<file path="config.mk">
export PLATFORM = asap7
export DESIGN_NAME = clock_reset_manager
export DESIGN_NICKNAME = d
export VERILOG_FILES = /design/src/rtl/crm_pkg.sv /design/src/rtl/crm_icg.sv /design/src/rtl/clock_reset_manager.sv
export SDC_FILE = /design/constraint.sdc
export NUM_CORES = 1
export LEC_CHECK = 0
export BUFFER_PORTS_ARGS = -buffer_cell BUFx2_ASAP7_75t_R
export CAP_MARGIN = 10
export CORE_UTILIZATION = 54
export CORNER = WC
export CTS_CLUSTER_DIAMETER = 25
export CTS_CLUSTER_SIZE = 20
export DETAILED_ROUTE_END_ITERATION = 8
export GPL_ROUTABILITY_DRIVEN = 0
export GPL_TIMING_DRIVEN = 0
export PLACE_DENSITY = 0.86
export SLEW_MARGIN = 20
export SYNTH_ARGS = -nofsm -noshare
export SYNTH_HDL_FRONTEND = slang
export SYNTH_HIERARCHICAL = 1
export SYNTH_MINIMUM_KEEP_SIZE = 0
export SYNTH_SLANG_ARGS = --single-unit
</file>
<file path="constraint.sdc">
# times in ps, capacitances in fF
create_clock -name clk_in -period 460 [get_ports clk_in]
set_clock_uncertainty 15 [all_clocks]
set_input_delay 92 -clock clk_in [delete_from_list [all_inputs] [get_ports clk_in]]
set_output_delay 92 -clock clk_in [all_outputs]
set_load 2 [all_outputs]
</file>
<file path="src/rtl/crm_pkg.sv">
// crm_pkg: shared sequencer state, counter sizing and default parameters
// for the clock/reset manager.
package crm_pkg;

    typedef enum logic [1:0] {
        S_HOLD,
        S_RELEASE,
        S_RUN
    } crm_state_e;

    localparam int CRM_NUM_DOM     = 4;
    localparam int CRM_SYNC_STAGES = 2;
    localparam int CRM_RELEASE_GAP = 8;
    localparam int CRM_RST_PULSE   = 4;

    function automatic int cnt_width(input int num_dom, input int gap);
        return $clog2(num_dom * gap + 1);
    endfunction

endpackage

</file>
<file path="src/rtl/crm_icg.sv">
// crm_icg: latch-plus-AND clock gate; the latch is transparent while clk_in is low
// so enable changes only reach clk_out at the next rising edge.
module crm_icg (
    input  logic clk_in,
    input  logic en,
    output logic clk_out
);

    logic en_l;

    always_latch begin
        if (!clk_in) en_l = en;
    end

    assign clk_out = clk_in & en_l;

endmodule

</file>
<file path="src/rtl/clock_reset_manager.sv">
// clock_reset_manager: synchronised board reset, staggered domain release and per-domain
// clock gating; software reset pulses are built only when CRM_SW_RESET_EN is defined.
module clock_reset_manager
    import crm_pkg::*;
#(
    parameter int NUM_DOM     = CRM_NUM_DOM,
    parameter int SYNC_STAGES = CRM_SYNC_STAGES,
    parameter int RELEASE_GAP = CRM_RELEASE_GAP,
    parameter int RST_PULSE   = CRM_RST_PULSE
) (
    input  logic               clk_in,
    input  logic               rst_n_in,
    input  logic [NUM_DOM-1:0] gate_req,
    input  logic [NUM_DOM-1:0] sw_rst_req,
    output logic [NUM_DOM-1:0] clk_out,
    output logic [NUM_DOM-1:0] rst_n_out,
    output logic [NUM_DOM-1:0] gate_ack,
    output logic               rst_done
);

    localparam int CW = cnt_width(NUM_DOM, RELEASE_GAP);

    logic [SYNC_STAGES-1:0] sync_q, sync_d;
    logic                   sync_rst_n;
    crm_state_e             state_q, state_d;
    logic [CW-1:0]          cnt_q, cnt_d, cnt_nxt;
    logic [NUM_DOM-1:0]     rel_q, rel_d, rst_q, rst_d, en_q, en_d, ack_q, ack_d, pulse;
    logic                   done_q, done_d;

`ifdef CRM_SW_RESET_EN
    localparam int PW = $clog2(RST_PULSE + 1);
    logic [NUM_DOM-1:0][PW-1:0] pcnt_q, pcnt_d;

    // A request while a pulse is running reloads the counter, stretching the pulse.
    always_comb begin
        for (int k = 0; k < NUM_DOM; k++) begin
            pcnt_d[k] = (sw_rst_req[k] && state_q == S_RUN) ? PW'(RST_PULSE)
                                                             : pcnt_q[k] - PW'(pcnt_q[k] != '0);
            pulse[k]  = pcnt_d[k] != '0;
        end
    end

    always_ff @(posedge clk_in or negedge rst_n_in) begin
        if (!rst_n_in) pcnt_q <= '0;
        else           pcnt_q <= pcnt_d;
    end
`else
    localparam int unused_pulse = RST_PULSE;
    logic unused_sw_rst;
    assign unused_sw_rst = ^sw_rst_req;
    assign pulse         = '0;
`endif

    assign sync_rst_n = sync_q[SYNC_STAGES-1];

    always_comb begin
        sync_d  = {sync_q[SYNC_STAGES-2:0], 1'b1};
        cnt_nxt = cnt_q + 1'b1;
        state_d = state_q;
        cnt_d   = cnt_q;
        case (state_q)
            S_HOLD: begin
                cnt_d   = '0;
                state_d = sync_rst_n ? S_RELEASE : S_HOLD;
            end
            S_RELEASE: begin
                cnt_d   = cnt_nxt;
                state_d = (cnt_nxt == CW'(NUM_DOM * RELEASE_GAP)) ? S_RUN : S_RELEASE;
            end
            default: ;
        endcase
        // The enable is held high both while in reset and on the edge that enters reset,
        // so a gated domain always sees a running clock during its reset.
        for (int k = 0; k < NUM_DOM; k++) begin
            rel_d[k] = rel_q[k] | (state_q == S_RELEASE && cnt_nxt == CW'((k + 1) * RELEASE_GAP));
            rst_d[k] = rel_d[k] & ~pulse[k];
            en_d[k]  = ~rst_q[k] | ~rst_d[k] | ~gate_req[k];
            ack_d[k] = ~en_q[k] & ~en_d[k];
        end
        done_d = state_d == S_RUN;
    end

    always_ff @(posedge clk_in or negedge rst_n_in) begin
        if (!rst_n_in) begin
            sync_q  <= '0;
            state_q <= S_HOLD;
            cnt_q   <= '0;
            rel_q   <= '0;
            rst_q   <= '0;
            en_q    <= '1;
            ack_q   <= '0;
            done_q  <= 1'b0;
        end else begin
            sync_q  <= sync_d;
            state_q <= state_d;
            cnt_q   <= cnt_d;
            rel_q   <= rel_d;
            rst_q   <= rst_d;
            en_q    <= en_d;
            ack_q   <= ack_d;
            done_q  <= done_d;
        end
    end

    for (genvar g = 0; g < NUM_DOM; g++) begin : g_icg
        crm_icg u_icg (
            .clk_in (clk_in),
            .en     (en_q[g]),
            .clk_out(clk_out[g])
        );
    end

    assign rst_n_out = rst_q;
    assign gate_ack  = ack_q;
    assign rst_done  = done_q;

endmodule

</file>
# [Word level (Yosys, flattened, before mapping)]
# Index checks and enable logic that the tools add are counted.
[op_classes] n_eq_ne=6 n_bitwise=40 n_mux=8 reduce_logical=6 addsub=1
[ops] op="1-bit inverter" count=20
[ops] op="6-bit by 5-bit == test with 1-bit output (second input constant)" count=2
[ops] op="1-bit bitwise OR" count=12
[ops] op="6-bit one-hot mux with 2 select lines" count=1
[ops] op="1-bit AND" count=8
[ops] op="6-bit by 1-bit adder with 6-bit output (second input constant)" count=1
[ops] op="6-bit by 4-bit == test with 1-bit output (second input constant)" count=1
[ops] op="6-bit == test (second input constant)" count=1
[ops] op="1-bit two-way mux" count=5
[ops] op="1-bit logical AND" count=4
[ops] op="2-bit one-hot mux with 2 select lines" count=1
[ops] op="2-bit by 1-bit == test with 1-bit output (second input constant)" count=1
[ops] op="2-bit == test (second input constant)" count=1
[ops] op="2-bit logical NOT" count=1
[ops] op="2-bit two-way mux" count=1
[ops] op="2-bit nonzero test" count=1
[word_totals] regBits=23 output_inout_bits=13 elab_cells=72 latchBits=4

# [Logic depth before layout (Yosys ltp)]
# Gate-level depths: netlist of run 1.
[depth] word_depth=9 depth_mapped=4

# [By module]
# Netlist of run 1, hierarchy kept.
[modules_own_cells] mod="clock_reset_manager" n_inst=1 area_each_um2=14.099 cells_per_inst=87
[modules_own_cells] mod="crm_icg" n_inst=4 area_each_um2=0.364 cells_per_inst=2

==> metrics.cfg, run 1 <==
[setup_path]
arrival_ps=473
critPathCaptureType=output port
regToRegEndpoint=cnt_q[5]$_DFFE_PN0P_
cp_slowest_stage_delay_ps=82
cp_top_family=latches
crit_fanout=1
cp_data_required_time_ps=353
ff2ff_path_depth=3
crit_type=latch -> out
path_cells=AND2x4 -> BUFx6f
crit_path_start_kind=latch
rr_startpoint=cnt_q[0]$_DFFE_PN0P_
r2r_slack_ps=59
critPathBufInv=1
critical-path-slowest-cell=DLLx1

[synthesis]
synthCells=95
syn_area_per_cell_um2=0.164
ys_ff_latch=27
yosysWarnings=36
netlist_area_um2=15.6
synth_area_leaders=DFFASRHQNx1 (56%), DLLx1 (5.6%), INVx1 (5.6%), NAND2x1 (5.6%), AND2x4 (3.7%)
synthDistinctLibCells=23
yosysTopAreaCell=DFFASRHQNx1
synth_top_cell_area_share_pct=56.0

[sta]
max-slew-margin-rel_pct=50.4
hold-worst-slack_ps=8.06
worst_pin_slew_ps=159
rsz0062_at_grt=yes
finalMaxSlewViolations=0
finalSetupViolCount=8
hold_violations=0
fin_ws_ps=-120

[layout]
fin_nets=164
nFillCells=136
syn_to_final_growth_pct=32.0
final_cell_mix=BUFx2 (32), TIEHIx1 (24), DFFASRHQNx1 (23)
n_antenna_cell=0
drive_gt1_share_pct=31.4
finish.utilization_pct=75.6
layout_commonest_cell=BUFx2
layout.cells.non_filler=191

[placement]
port_buffers=18
place_hpwl_um=180
placed_cells=174

[power]
power_density_mw_per_mm2=10200
p_seq_share_pct=38.0
p_clk_share_pct=35.7
p_sw_mw=0.0754
switching_share_pct=36.0
intPower_mw=0.134
p_leak_nw=185
power_frac_comb_pct=26.4
peakVddDrop_mv=5.98

[clock_tree]
clk_pin_slew_ps=72
cts_tree=done
clock_latency_ps=101
postCtsSetupBuffers=0

[floorplan]
die_y_um=7.37
start_util_pct=57.3
core_um2=27.1
ios=23
fp-row-count=19
die_x_um=7.37
dieArea_um2=54.3

[global_route]
grt_pass1_wl_um=430
grt_pass1_vias=1035
grt_usage_pct=6.73
grt_start_max_net_pins=24
grt-ovfl-total=0

[drt]
avgViaCountPerCell=5.37
first_pass_iters=2
ant_nets=0
drt_iter0_markers=23
wl_um=249
wl_per_cell_um=1.30
via_count=1026
remaining_drc_errors=0

[job]
maxCapViolCount=0

[status]
violations=negative setup slack
status=complete, but fails checks

[min_path]
hold_path.class=in -> async

==> what timing repair did <==
| item | in CTS | in global routing |
|---|---|---|
| pin swaps | 4 | 4 |
| endpoints found under the setup margin | 8 | 8 |
| hold endpoints to repair | 27 | 0 |
| gates cloned | 0 | 0 |
| gates resized for setup | 12 | 0 |
| hold buffers | 9 | 0 |
==> kinds of logic after synthesis <==
family | synth area share [%]
buffers and inverters | 7.50
AOI/OAI and AO/OA | 9.00
and+or+nand+nor | 21.6
latches | 5.62
DFF | 56.0
other | 0.281
==> worst max-delay path by stage <==
stage | startpoint | to | slack [ps] | cells after the start
after floorplan | g_icg[0].u_icg/en_l$_DLATCH_N_ | clk_out[0] | 28 | 1
after global placement | g_icg[1].u_icg/en_l$_DLATCH_N_ | clk_out[1] | -0.7 | 2
after detailed placement | g_icg[1].u_icg/en_l$_DLATCH_N_ | clk_out[1] | -2 | 2
after CTS | g_icg[3].u_icg/en_l$_DLATCH_N_ | clk_out[3] | -121 | 2
after global routing | g_icg[3].u_icg/en_l$_DLATCH_N_ | clk_out[3] | -128 | 2
final | g_icg[1].u_icg/en_l$_DLATCH_N_ | clk_out[1] | -120 | 2
==> metrics by stage <==
| step | setup slack (ps) | setup TNS (ps) | instance area, um^2 | power, mW |
|---|---|---|---|---|
| 6_report | -120 | -475 | 20.5 | 0.209 |
| 5_1_grt | -128 | -503 | 20.5 | 0.218 |
| 4_1_cts | -121 | -481 | 20.5 | 0.209 |
| 3_5_place_dp | -2.09 | -5.15 | 19.0 | 0.162 |
| 3_3_place_gp | -0.707 | -2.21 | 19.0 | 0.160 |
| 2_1_floorplan | 28.3 | 0 | 16.6 | 0.142 |
==> synth_stat cells, drive strengths merged <==
cell type and instances:
NAND2 10, DLL 4, NAND3 2, TIEHI 1
OAI22 2, OR5 2, OAI21 3, AND4 1
NOR2 1, OA21 2, NOR3 1, BUF 3
AND5 2, AOI21 1, OR4 2, AO21 5
DFFASRHQN 23, OR2 1, AND2 5, INV 20
AND3 4
==> power by group through the flow <==
stage	Sequential, mW	Combinational, mW	Clock [mW]
final	0.0795	0.0552	0.0747
after global routing	0.0806	0.0584	0.0788
after CTS	0.0796	0.0554	0.0745
after detailed placement	0.0811	0.0544	0.0269
after global placement	0.0805	0.0526	0.0269
after floorplan	0.0794	0.0440	0.0191
==> layer usage <==
metal	global-route usage, %	up-vias	wire length (um)
M1	-	392	-
M6	0	0	0
M7	0	-	0
M4	4.19	18	28
M3	13.7	63	132
M2	11.0	553	71
M5	4.44	0	16
==> registers in the layout, summed over array words and instances (netlist names) <==
name / cells
rst_done: 1
g_icg.u_icg/en_l: 4
sync_q: 2
en_q: 4
rel_q: 4
cnt_q: 6
state_q: 2
gate_ack: 4
==> layout make-up <==
type | count | area, um^2 | area share [%]
inverter | 20 | 0.875 | 4.26
tie | 24 | 1.05 | 5.11
sequential | 27 | 9.59 | 46.7
clock buffer | 11 | 1.09 | 5.33
clock inverter | 1 | 0.0875 | 0.426
buffer | 3 | 0.292 | 1.42
multi-input combinational | 44 | 4.75 | 23.2
tap | 38 | 1.11 | 5.40
timing repair buffer | 23 | 1.68 | 8.17
(Power assumes the default switching activity.)
==> run 2: changes to the inputs <==
--- a/config.mk
+++ b/config.mk
@@ -7,15 +7,16 @@
 export LEC_CHECK = 0
 export BUFFER_PORTS_ARGS = -buffer_cell BUFx2_ASAP7_75t_R
 export CAP_MARGIN = 10
-export CORE_UTILIZATION = 54
+export CORE_UTILIZATION = 25
 export CORNER = WC
 export CTS_CLUSTER_DIAMETER = 25
 export CTS_CLUSTER_SIZE = 20
 export DETAILED_ROUTE_END_ITERATION = 8
 export GPL_ROUTABILITY_DRIVEN = 0
 export GPL_TIMING_DRIVEN = 0
-export PLACE_DENSITY = 0.86
-export SLEW_MARGIN = 20
+export PLACE_DENSITY = 0.51
+export SETUP_SLACK_MARGIN = 5.0
+export SLEW_MARGIN = 30
 export SYNTH_ARGS = -nofsm -noshare
 export SYNTH_HDL_FRONTEND = slang
 export SYNTH_HIERARCHICAL = 1
==> run 2 against run 1 <==
The flow still finishes with violations (negative setup slack); core utilization fell by 39 points; hold slack got worse by 0.51 ps; total power rose by 7.1%; sequential share of layout area fell by 1.9 points; first-iteration DRC count rose by 52%; combinational power fell by 0.9%; cell count rose by 9.4%; register-to-register slack improved by 7 ps; via count fell by 0.29%; design area rose by 4.3%; worst setup slack got worse by 0.59 ps; critical path type unchanged; critical endpoint is now clk_out[2]; largest cell class unchanged; largest power group is now the clock network.
==> metrics.cfg, run 2 (synthesis gave the netlist of run 1 again) <==
[layout]
drive_gt1_share_pct=31.4
layout.cells.non_filler=209
fin_nets=164
syn_to_final_growth_pct=37.6
n_antenna_cell=0
nFillCells=302
final_cell_mix=BUFx2 (32), TIEHIx1 (24), DFFASRHQNx1 (23)
largest_reg_flops=6
layout_commonest_cell=BUFx2
largest_register=cnt_q

[power]
power_mw=0.224
power_density_mw_per_mm2=10500
p_leak_nw=193
peakVddDrop_mv=2.16

[drt]
wl_per_cell_um=1.20
remaining_drc_errors=0
first_pass_iters=2
wl_um=251
ant_nets=0
drt_iter0_markers=35
via_count=1023
avgViaCountPerCell=4.89

[clock_tree]
cts_tree=done
clk_pin_slew_ps=73
clock_latency_ps=102
postCtsSetupBuffers=0

[sta]
finalSetupViolCount=8
worst_pin_slew_ps=163
fin_ws_ps=-120
rsz0062_at_grt=yes
finalMaxSlewViolations=0
hold_violations=0
hold-worst-slack_ps=7.54
max-slew-margin-rel_pct=49.0

[placement]
placed_cells=192
port_buffers=18
place_hpwl_um=167

[setup_path]
critPathCaptureType=output port
crit_fanout=1
ff2ff_path_depth=3
cp_data_required_time_ps=353
arrival_ps=473
crit_type=latch -> out
crit_path_start_kind=latch

[global_route]
grt-ovfl-total=0
grt_pass1_vias=1069
grt_pass1_wl_um=420
grt_start_max_net_pins=24
grt_usage_pct=3.51

[job]
maxCapViolCount=0

[floorplan]
die_x_um=9.89
die_y_um=9.89
core_um2=59.2
start_util_pct=26.3
ios=23
dieArea_um2=97.8
fp-row-count=28

[status]
violations=negative setup slack
status=complete, but fails checks

[min_path]
hold_path.class=in -> async

==> run 2: cell types whose count changed in the layout (fill, tap and decap cells not counted) <==
cell / before / now
BUFx24: 0 / 1
INVx4: 1 / 0
==> run 2: path summary, 6_finish.rpt <==
path / endpoint / start / slack [ps]
max: clk_out[2] / g_icg[2].u_icg/en_l$_DLATCH_N_ / -120
max in group asynchronous: en_q[3]$_DFF_PN1_ / rst_n_in / 330
min reg2reg: sync_q[1]$_DFF_PN0_ / sync_q[0]$_DFF_PN0_ / 51
min: gate_ack[1]$_DFF_PN0_ / rst_n_in / 8
min in group clk_in: gate_ack[1]$_DFF_PN0_ / gate_req[1] / 10
max reg2reg: cnt_q[5]$_DFFE_PN0P_ / cnt_q[0]$_DFFE_PN0P_ / 66
==> run 2: worst max-delay path, stage by stage, from the launching register on <==
cell	delay, ps
DLLx1	82
AND2x4	30
BUFx6f	25
==> run 2: power by group <==
group | total (mW) | internal [mW] | switching, mW
clock network | 0.0904 | 0.0578 | 0.0325
logic | 0.0547 | 0.0244 | 0.0302
registers | 0.0793 | 0.0675 | 0.0117
==> run 2: layer usage <==
metal | global-route usage (%) | wire, um
M2 | 6.15 | 92
M3 | 6.37 | 121
M4 | 2.60 | 24
M5 | 2.37 | 12
M6 | 0 | 0
M7 | 0 | 0
==> run 2: cell type report <==
| type | count | area [um^2] | share of cell area (%) |
|---|---|---|---|
| clock buffer | 12 | 1.53 | 7.15 |
| inverter | 20 | 0.875 | 4.09 |
| buffer | 3 | 0.292 | 1.36 |
| tie | 24 | 1.05 | 4.90 |
| timing repair buffer | 23 | 1.68 | 7.83 |
| tap | 56 | 1.63 | 7.63 |
| multi-input combinational | 44 | 4.75 | 22.2 |
| sequential | 27 | 9.59 | 44.8 |
==> run 2: repair_timing <==
action                                 CTS  global route
hold buffers                             9             0
gates resized for setup                 12             0
setup endpoints to repair                8             8
endpoints found under the hold margin   27             0
pin swaps                                4             3
==> run 2: stage by stage <==
step | TNS (ps) | area (um^2) | util, % | setup WS (ps)
2_1_floorplan | 0 | 16.6 | - | 28.3
4_1_cts | -498 | 21.4 | 36.2 | -126
3_5_place_dp | -7.25 | 19.5 | 33.0 | -2.05
5_1_grt | -523 | 21.4 | 36.2 | -131
6_report | -480 | 21.4 | 36.2 | -120
3_3_place_gp | -2.73 | 19.5 | 33.0 | -0.923
